==> config.mk <==
export PLATFORM = ihp-sg13g2
export DESIGN_NAME = ifetch_arbiter
export DESIGN_NICKNAME = d
export VERILOG_FILES = /design/src/rtl/ifetch_arbiter.sv
export SDC_FILE = /design/constraint.sdc
export NUM_CORES = 1
export LEC_CHECK = 0
export BUFFER_PORTS_ARGS = -buffer_cell sg13g2_buf_2
export CAP_MARGIN = 25
export CORE_ASPECT_RATIO = 1.2
export CORE_MARGIN = 20
export CORE_UTILIZATION = 52
export DETAILED_ROUTE_END_ITERATION = 16
export PLACE_DENSITY_LB_ADDON = 0.12
export REMOVE_ABC_BUFFERS = 1
export SYNTH_ARGS = -nofsm -noshare
export SYNTH_HDL_FRONTEND = slang
export SYNTH_SLANG_ARGS = --single-unit
export TNS_END_PERCENT = 100
==> constraint.sdc <==
create_clock -name CLK -period 3.4 [get_ports CLK]
set_input_delay 0.51 -clock CLK [delete_from_list [all_inputs] [get_ports CLK]]
set_output_delay 0.51 -clock CLK [all_outputs]
set_load 0.02 [all_outputs]
==> src/rtl/ifetch_arbiter.sv <==
// Instruction-fetch responder: round-robin arbitration of two I-cache read
// requests onto the single RAM port, answered with the iwait/iload handshake.
module ifetch_arbiter #(
    parameter int NCORES = 2,
    parameter int ADDR_W = 32,
    parameter int DATA_W = 32
) (
    input  logic                       CLK,
    input  logic                       nRST,
    input  logic [NCORES-1:0]          iREN,
    input  logic [NCORES*ADDR_W-1:0]   iaddr,
    output logic [NCORES-1:0]          iwait,
    output logic [NCORES*DATA_W-1:0]   iload,
    input  logic                       dbusy,
    output logic                       ibusy,
    output logic                       ramREN,
    output logic [ADDR_W-1:0]          ramaddr,
    input  logic [DATA_W-1:0]          ramload,
    input  logic [1:0]                 ramstate
);

    typedef enum logic {IDLE, FETCH} state_t;

    localparam logic [1:0] RAM_ACCESS = 2'd2;

    state_t            state_q, state_d;
    logic              grant_q, grant_d;
    logic              last_q, last_d;
    logic [ADDR_W-1:0] addr_q, addr_d;

    logic              pick;
    logic [ADDR_W-1:0] pick_addr;
    logic [ADDR_W-1:0] gnt_addr;
    logic              gnt_valid;
    logic              hit;

    always_comb begin
        // The core after the last-served one gets priority; a lone requester always wins.
        pick      = iREN[~last_q] ? ~last_q : last_q;
        pick_addr = pick ? iaddr[2*ADDR_W-1:ADDR_W] : iaddr[ADDR_W-1:0];
        gnt_addr  = grant_q ? iaddr[2*ADDR_W-1:ADDR_W] : iaddr[ADDR_W-1:0];
        gnt_valid = iREN[grant_q] && (gnt_addr == addr_q);
        hit       = (state_q == FETCH) && gnt_valid && (ramstate == RAM_ACCESS);

        state_d = state_q;
        grant_d = grant_q;
        last_d  = last_q;
        addr_d  = addr_q;

        case (state_q)
            IDLE: begin
                if (!dbusy && (iREN != '0)) begin
                    grant_d = pick;
                    addr_d  = pick_addr;
                    state_d = FETCH;
                end
            end
            FETCH: begin
                if (!gnt_valid) begin
                    // Flush or PC redirect: drop silently, pointer untouched.
                    state_d = IDLE;
                end else if (hit) begin
                    last_d  = grant_q;
                    state_d = IDLE;
                end
            end
            default: state_d = IDLE;
        endcase
    end

    always_comb begin
        iwait   = '1;
        iload   = '0;
        ramREN  = (state_q == FETCH);
        ibusy   = (state_q == FETCH);
        ramaddr = (state_q == FETCH) ? addr_q : '0;
        if (hit) begin
            iwait[grant_q] = 1'b0;
            if (grant_q)
                iload[2*DATA_W-1:DATA_W] = ramload;
            else
                iload[DATA_W-1:0] = ramload;
        end
    end

    always_ff @(posedge CLK or negedge nRST) begin
        if (!nRST) begin
            state_q <= IDLE;
            grant_q <= 1'b0;
            last_q  <= 1'b1;
            addr_q  <= '0;
        end else begin
            state_q <= state_d;
            grant_q <= grant_d;
            last_q  <= last_d;
            addr_q  <= addr_d;
        end
    end

endmodule

==> results of run 1 <==
-- cell families (layout without fill, tap and decap cells) --
logic type	Yosys count	after routing	synth area share, %
AOI/OAI and AO/OA	68	68	10.4
DFF	35	35	28.2
and+or+nand+nor	184	184	30.9
muxes	38	38	11.3
buffers and inverters	81	317	13.4
xor gates and xnor gates	24	24	5.73
-- state kept, by name, summed over array words and instances, names as in the netlist --
signal and cells:
grant_q 1, last_q 1, ibusy 1, addr_q 32
-- final cells by class --
type	instances	area, µm²
clock buffer	9	131
clock inverter	5	27.2
fill	566	3230
inverter	43	234
multi-input combinational	314	3550
sequential	35	1710
timing repair buffer	260	2280
-- routing by layer --
metal	wire length (µm)	up-vias	global-route usage, %	share of wire (%)
Metal1	-	1925	-	-
Metal2	8810	1576	26.0	52
Metal3	7830	56	16.6	46
Metal4	276	0	0.104	1.6
Metal5	0	-	0	0
-- through the flow --
step                setup slack [ns]  power [mW]  cell area [µm²]  util [%]
finish                         0.360        1.25             7930      71.1
CTS                            0.322        1.26             7930      71.1
global route                   0.114        1.32             7930      71.1
detailed placement             0.584        1.05             7770      69.6
global placement               0.709        1.04             7770      69.6
floorplan                      -1.80       0.920             5500         -
-- cells in the final DEF (no fill, tap or decap), drive strengths merged --
cell / instances
or2: 1
nor2: 32
o21ai: 6
inv: 48
dfrbpq: 35
nor4: 3
a21oi: 56
nand3: 1
buf: 269
a22oi: 4
and2: 32
nor3: 66
mux2: 38
nand4: 5
xor2: 4
xnor2: 20
nand2: 6
and4: 4
nand2b: 3
nor2b: 31
a221oi: 1
a21o: 1
-- path summary, 6_finish.rpt --
kind / startpoint / endpoint
max: grant_q$_DFFE_PN0P_ / iload[61]
min: addr_q[9]$_DFFE_PN0P_ / addr_q[9]$_DFFE_PN0P_
max reg2reg: grant_q$_DFFE_PN0P_ / last_q$_DFFE_PN1P_
min reg2reg: addr_q[9]$_DFFE_PN0P_ / addr_q[9]$_DFFE_PN0P_
max in group asynchronous: nRST / addr_q[27]$_DFFE_PN0P_
min in group asynchronous: nRST / addr_q[7]$_DFFE_PN0P_
-- report_power, final --
| group | total (mW) | switching [mW] | internal, mW |
|---|---|---|---|
| sequential | 0.670 | 0.0402 | 0.630 |
| clock | 0.204 | 0.103 | 0.101 |
| combinational | 0.379 | 0.196 | 0.184 |
| total | 1.25 | 0.339 | 0.915 |
-- worst min-delay path: stages, from the launching register on --
cell,delay (ns)
dfrbpq_1,0.20
nor2_1,0.07
a21oi_1,0.03
==> out/metrics.yaml, run 1 <==
sta:
  period_share_pct: 89.4
  hold_viol: 0
  fin_tns_setup_ns: 0
  clock.fmax_ghz: 0.329
  slew-limit-headroom_pct: 83.5
  min_period_ns: 3.04
  fin_hold_ws_ns: 0.328
  rsz0062_at_grt: "false"
  fin_skew_ns: 0.00620
  fanout_violations: 0
  worst_pin_slew_ns: 0.414
  setup_violations: 0
  drv_slew: 0
layout:
  nets: 766
  num_antenna_cells: 0
  final_cell_count_no_fill: 666
  syn_to_final_growth_pct: 30.4
  drive_gt1_share_pct: 37.4
grt:
  grt_max_degree: 9
  gr-total-overflow: 0
  grt_pass1_wl_um: 25700
  antenna_found_initial: 0
  grt_pass1_vias: 3789
  grt_usage_pct: 10.4
routing:
  dr_total_vias: 3557
  drt-initial-drc-count: 160
  drc: 0
  wl_um: 16900
  routedWlPerCell_um: 25.4
  viasPerCell: 5.34
  postRouteAntennaNets: 0
  drtPass1Iterations: 4
critical_path:
  startpoint_type: "flip-flop"
  required_ns: 2.89
  cp_slowest_cell: "nand4_1"
  rrSetupSlack_ns: 1.10
  path_class: "reg -> out"
  cp_top_family: "buffers and inverters"
  arrival_ns: 2.53
  crit_chain: "buf_1 > buf_1 > mux2_1 > xnor2_1 > nand4_1 > nor2_1 > nand4_1 > buf_4 > buf_2 > nor3_1 > buf_2"
  cp.buffers_inverters: 5
  cp-end-kind: "output port"
  path_depth: 11
  critPathMaxStageDelay_ns: 0.40
  reg2reg_depth: 10
  cp_max_fo: 8
clocking:
  clock_latency_ns: 0.23
  cts.repair.resized: 0
  cts_buffers: 9
  htreeDepth: 3
  hold_buffers: 0
  cts_buffer_depth: 2
  cts-root-buf: "buf_4"
  clock_sinks: 35
  cts_setup_buffers: 0
  path_clk_slew_ns: 0.04
  cts_tree: "built"
placement:
  dp_hpwl_um: 14800
  io_buffer_count: 202
  placed_cells: 652
  place_congestion: 0.639
yosys:
  synth_area_mm2: 0.00608
  yosysSeqAreaShare_pct: 28.2
  synth_common_cells: "56 x a21oi_1, 43 x inv_1, 38 x mux2_1"
  synth_flop_cell: "dfrbpq_1"
  yosys_register_bits: 35
  ys_warn_count: 1
  syn_inst: 430
  synth_area_per_cell_um2: 14.1
  synth_cell_types: 27
  yosysMostFrequentCell: "a21oi_1"
  yosysTopAreaCell: "dfrbpq_1"
  synth_top_cells_by_area: "dfrbpq_1 28%, mux2_1 11%, a21oi_1 8.4%"
  synth_top_area_share_pct: 28.2
pwr:
  leakagePower_nw: 253
  power_density_mw_per_mm2: 158
  vdd_ir_drop_max_mv: 1.55
floorplan:
  core_region_area_mm2: 0.0112
  die_w_um: 139
  rows: 30
  initial_core_util_pct: 54.5
  tapCellCount: 0
  dieArea_mm2: 0.0220
  ioPinCount: 203
  die-height_um: 158
min_path:
  hp-class: "reg -> reg"
  holdPathStages: 2
outcome:
  status: "finished, final reports clean"
job:
  drv_cap: 0
Note: power is estimated with default switching activity, not from simulation.
==> inputs of run 2 (changes only) <==
--- a/config.mk
+++ b/config.mk
@@ -9,11 +9,11 @@
 export CAP_MARGIN = 25
 export CORE_ASPECT_RATIO = 1.2
 export CORE_MARGIN = 20
-export CORE_UTILIZATION = 52
+export CORE_UTILIZATION = 29
 export DETAILED_ROUTE_END_ITERATION = 16
 export PLACE_DENSITY_LB_ADDON = 0.12
 export REMOVE_ABC_BUFFERS = 1
 export SYNTH_ARGS = -nofsm -noshare
 export SYNTH_HDL_FRONTEND = slang
 export SYNTH_SLANG_ARGS = --single-unit
-export TNS_END_PERCENT = 100
+export TNS_END_PERCENT = 10
==> out/metrics.yaml, run 2 (synthesis results as in run 1) <==
layout:
  final_cell_mix: "206 x buf_2, 56 x a21oi_1, 56 x buf_1"
  largest_register_ffs: 32
  top_register: "addr_q"
  nets: 768
  layout_commonest_cell: "buf_2"
  final_util_pct: 39.2
  num_antenna_cells: 0
  final_cell_count_no_fill: 668
  syn_to_final_growth_pct: 31.8
  drive_gt1_share_pct: 37.0
routing:
  viasPerCell: 5.19
  dr_total_vias: 3467
  drt-initial-drc-count: 127
  routedWlPerCell_um: 26.9
  wl_um: 17900
  drc: 0
  postRouteAntennaNets: 0
  drtPass1Iterations: 4
clocking:
  cts_buffers: 9
  cts_setup_buffers: 0
  cts_buffer_depth: 2
  cts-root-buf: "buf_8"
  cts_tree: "built"
  cts.repair.resized: 0
  path_clk_slew_ns: 0.03
  htreeDepth: 3
  clock_sinks: 35
  clock_latency_ns: 0.17
  hold_buffers: 0
sta:
  rsz0062_at_grt: "false"
  setup_violations: 0
  min_period_ns: 2.81
  fanout_violations: 0
  worst_slack_ns: 0.590
  fin_hold_ws_ns: 0.320
  drv_slew: 0
  period_share_pct: 82.7
  slew-limit-headroom_pct: 84.0
  worst_pin_slew_ns: 0.400
  hold_viol: 0
  fin_skew_ns: 0.00259
  clock.fmax_ghz: 0.356
pwr:
  power.total_mw: 1.37
  vdd_ir_drop_max_mv: 1.76
  leakagePower_nw: 810
  seqPwrFrac_pct: 48.8
  power_frac_clock_pct: 23.4
  pwr-share-comb_pct: 27.8
  power.switching_mw: 0.358
  power_density_mw_per_mm2: 172
  p_int_mw: 1.02
  power_switching_share_pct: 26.1
critical_path:
  cp-end-kind: "output port"
  required_ns: 2.89
  startpoint_type: "flip-flop"
  path_class: "reg -> out"
  arrival_ns: 2.30
  cp_max_fo: 8
min_path:
  hp-class: "reg -> reg"
floorplan:
  initial_core_util_pct: 29.7
  die-height_um: 199
  dieArea_mm2: 0.0342
  core_region_area_mm2: 0.0205
  tapCellCount: 0
  die_w_um: 172
  ioPinCount: 203
  rows: 41
job:
  drv_cap: 0
placement:
  place_congestion: 0.642
  dp_hpwl_um: 15700
  dp_slack_ns: 0.697
  placed_cells: 654
  io_buffer_count: 202
grt:
  antenna_found_initial: 0
  gr-total-overflow: 0
  grt_pass1_vias: 3882
  grt_pass1_wl_um: 26400
  grt_max_degree: 9
  grt_usage_pct: 7.00
outcome:
  status: "finished, final reports clean"
## run 2: cell types whose count changed in the layout (fill, tap and decap cells not counted)
cell,before,now
buf_4,11,0
buf_8,0,9
buf_1,52,56
## run 2: power groups by stage
| stage | logic [mW] | clock network, mW | registers [mW] |
|---|---|---|---|
| after floorplan | 0.235 | 0 | 0.686 |
| after global placement | 0.384 | 0 | 0.675 |
| after detailed placement | 0.387 | 0 | 0.676 |
| after CTS | 0.390 | 0.328 | 0.672 |
| after global routing | 0.426 | 0.346 | 0.678 |
| final | 0.382 | 0.321 | 0.671 |
## run 2: worst paths after layout
kind / slack, ns / start / cells after the start / to
min in group asynchronous: 0.52 / nRST / 1 / addr_q[23]$_DFFE_PN0P_
setup reg to reg: 1.27 / grant_q$_DFFE_PN0P_ / 10 / last_q$_DFFE_PN1P_
setup / recovery: 0.59 / grant_q$_DFFE_PN0P_ / 11 / iload[7]
hold reg to reg: 0.32 / addr_q[12]$_DFFE_PN0P_ / 2 / addr_q[12]$_DFFE_PN0P_
hold / removal: 0.32 / addr_q[12]$_DFFE_PN0P_ / 2 / addr_q[12]$_DFFE_PN0P_
max in group asynchronous: 2.12 / nRST / 4 / addr_q[22]$_DFFE_PN0P_
## run 2: critical path, cell delays in order, from the launching register on
cell	delay, ns
dfrbpq_1	0.22
buf_1	0.22
buf_1	0.19
mux2_1	0.19
xnor2_1	0.08
nand4_1	0.16
nor2_1	0.16
nand4_1	0.26
buf_1	0.20
buf_1	0.18
nor3_1	0.13
buf_2	0.14
## run 2: area by class of cell
cell class | instances | area, µm²
clock buffer | 9 | 212
sequential | 35 | 1710
fill | 1401 | 12400
timing repair buffer | 262 | 2280
inverter | 43 | 234
multi-input combinational | 314 | 3550
clock inverter | 5 | 27.2
## run 2: per-layer routing
metal   vias to the layer above  track usage [%]  wire, µm
Metal5                        -                0         0
Metal1                     1926                -         -
Metal2                     1527             16.0      8980
Metal4                        0                0        91
Metal3                       14             12.4      8880
## run 2: through the flow
| stage | instance area, µm² | setup TNS (ns) |
|---|---|---|
| final | 8010 | 0 |
| after global routing | 8010 | 0 |
| after CTS | 8010 | 0 |
| after detailed placement | 7770 | 0 |
| after global placement | 7770 | 0 |
| after floorplan | 5500 | -111.20 |
==> inputs of run 3 (changes only) <==
==> constraint.sdc (replaced) <==
create_clock -name CLK -period 2.4 [get_ports CLK]
set_input_delay 0.36 -clock CLK [delete_from_list [all_inputs] [get_ports CLK]]
set_output_delay 0.36 -clock CLK [all_outputs]
set_load 0.02 [all_outputs]
==> out/metrics.yaml, run 3 (synthesis results as in run 1) <==
sta:
  min_period_ns: 2.28
  setup_violations: 0
  slew-limit-headroom_pct: 78.9
  fanout_violations: 0
  rsz0062_at_grt: "true"
  clock.fmax_ghz: 0.439
  worst_pin_slew_ns: 0.529
  drv_slew: 0
  fin_skew_ns: 0.00402
  hold_viol: 0
  period_share_pct: 95.0
grt:
  grt_pass1_wl_um: 27100
  grt_usage_pct: 7.21
  gr-total-overflow: 0
  antenna_found_initial: 0
  grt_pass1_vias: 3860
  grt_max_degree: 9
critical_path:
  cp-end-kind: "output port"
  path_class: "reg -> out"
  path_depth: 13
  crit_chain: "buf_8 > buf_2 > mux2_1 > xnor2_1 > nand4_1 > buf_4 > nor4_2 > nand4_1 > buf_4 > buf_4 > buf_4 > nor3_1 > buf_2"
  rrSetupSlack_ns: 0.75
  cp_slowest_cell: "dfrbpq_2"
  cp_max_fo: 8
  required_ns: 2.04
  arrival_ns: 1.92
  cp_top_family: "buffers and inverters"
  cp_common_cell: "buf_4"
  cp.buffers_inverters: 7
  startpoint_type: "flip-flop"
  critPathMaxStageDelay_ns: 0.21
  reg2reg_depth: 11
floorplan:
  dieArea_mm2: 0.0342
  rows: 41
  ioPinCount: 203
  core_region_area_mm2: 0.0205
  initial_core_util_pct: 29.7
  die_w_um: 172
  tapCellCount: 0
  die-height_um: 199
pwr:
  seqPwrFrac_pct: 48.3
  p_int_mw: 1.46
  power.total_mw: 1.97
  power_frac_clock_pct: 23.3
  pwr-share-comb_pct: 28.3
  leakagePower_nw: 809
  power_switching_share_pct: 26.2
  power_density_mw_per_mm2: 242
  vdd_ir_drop_max_mv: 8.69
  power.switching_mw: 0.517
clocking:
  cts_buffers: 9
  clock_sinks: 35
  clock_latency_ns: 0.17
  cts-root-buf: "buf_8"
  cts_tree: "built"
  cts_buffer_depth: 2
  path_clk_slew_ns: 0.03
  htreeDepth: 3
layout:
  top_register: "addr_q"
  largest_register_ffs: 32
  nets: 773
  final_cell_mix: "207 x buf_2, 56 x a21oi_1, 50 x buf_1"
  num_antenna_cells: 0
  final_util_pct: 39.9
  final_cell_count_no_fill: 673
  num-fill-cells: 1375
  syn_to_final_growth_pct: 34.2
  drive_gt1_share_pct: 38.8
  layout_commonest_cell: "buf_2"
routing:
  dr_total_vias: 3496
  drtPass1Iterations: 5
  wl_metal2_um: 9160
  viasPerCell: 5.19
  postRouteAntennaNets: 0
  dr_wl_metal4_um: 77
  drc: 0
  routedWlPerCell_um: 27.2
  drt-initial-drc-count: 102
  wl_metal3_um: 9060
  wl_um: 18300
outcome:
  status: "finished, final reports clean"
min_path:
  holdPathStages: 2
  hp-class: "reg -> reg"
job:
  drv_cap: 0
placement:
  dp_hpwl_um: 15900
  placed_cells: 658
  place_congestion: 0.662
  io_buffer_count: 202
==> run 3: cell types whose count changed in the layout (fill, tap and decap cells not counted), moves of 2 or more <==
| cell | previous run | this run |
|---|---|---|
| buf_8 | 9 | 11 |
| nor3_2 | 30 | 32 |
| buf_4 | 0 | 8 |
| buf_1 | 56 | 50 |
| nor3_1 | 36 | 34 |
==> run 3: worst register-to-register path: stages (launching register included) <==
cell	delay [ns]
dfrbpq_2	0.21
buf_8	0.10
buf_2	0.10
mux2_1	0.17
xnor2_1	0.08
nand4_1	0.13
buf_4	0.11
nor4_2	0.14
nand4_1	0.14
buf_4	0.13
buf_4	0.10
mux2_1	0.13
==> run 3: stage by stage <==
step	area [µm²]	setup TNS, ns	hold slack (ns)	setup WS [ns]
6_report	8160	0	0.324	0.121
5_1_grt	8160	-0.00956	0.345	-0.00893
4_1_cts	8100	0	0.330	0.00632
3_5_place_dp	7840	0	0.321	0.0983
3_3_place_gp	7840	0	0.319	0.159
2_1_floorplan	5500	-183.27	0.299	-2.65
==> run 3: final timing paths <==
check	from	to
worst max-delay path	grant_q$_DFFE_PN0P_	iload[60]
worst min-delay path	addr_q[11]$_DFFE_PN0P_	addr_q[11]$_DFFE_PN0P_
worst max register to register	grant_q$_DFFE_PN0P_	last_q$_DFFE_PN1P_
worst min register to register	addr_q[11]$_DFFE_PN0P_	addr_q[11]$_DFFE_PN0P_
max in group asynchronous	nRST	addr_q[31]$_DFFE_PN0P_
min in group asynchronous	nRST	addr_q[23]$_DFFE_PN0P_
==> run 3: timing repair <==
item                       CTS  global route
setup buffers                1             0
cloned                       0             0
setup endpoints to repair   24            44
hold buffers                 0             0
resized for setup            4            11
pin swaps                    1             2
==> run 3: area by class of cell <==
class | count | area (µm²) | share of cell area [%]
Multi-Input combinational cell | 314 | 3560 | 43.7
Inverter | 43 | 234 | 2.87
Clock buffer | 9 | 212 | 2.60
Clock inverter | 5 | 27.2 | 0.334
Timing Repair Buffer | 267 | 2400 | 29.5
Sequential cell | 35 | 1720 | 21.0
==> run 3: power by group through the flow <==
stage / clock network, mW / registers [mW] / logic [mW]
floorplan: 0 / 0.971 / 0.332
global placement: 0 / 0.960 / 0.551
detailed placement: 0 / 0.961 / 0.554
CTS: 0.473 / 0.955 / 0.562
global route: 0.499 / 0.965 / 0.623
finish: 0.460 / 0.954 / 0.559
==> run 3: metal layers <==
layer   vias to the layer above  share of wire [%]  track usage (%)
Metal4                        0               0.42                0
Metal2                     1544                 50             16.4
Metal3                        9                 50             12.7
Metal1                     1943                  -                -
Metal5                        -                  0                0
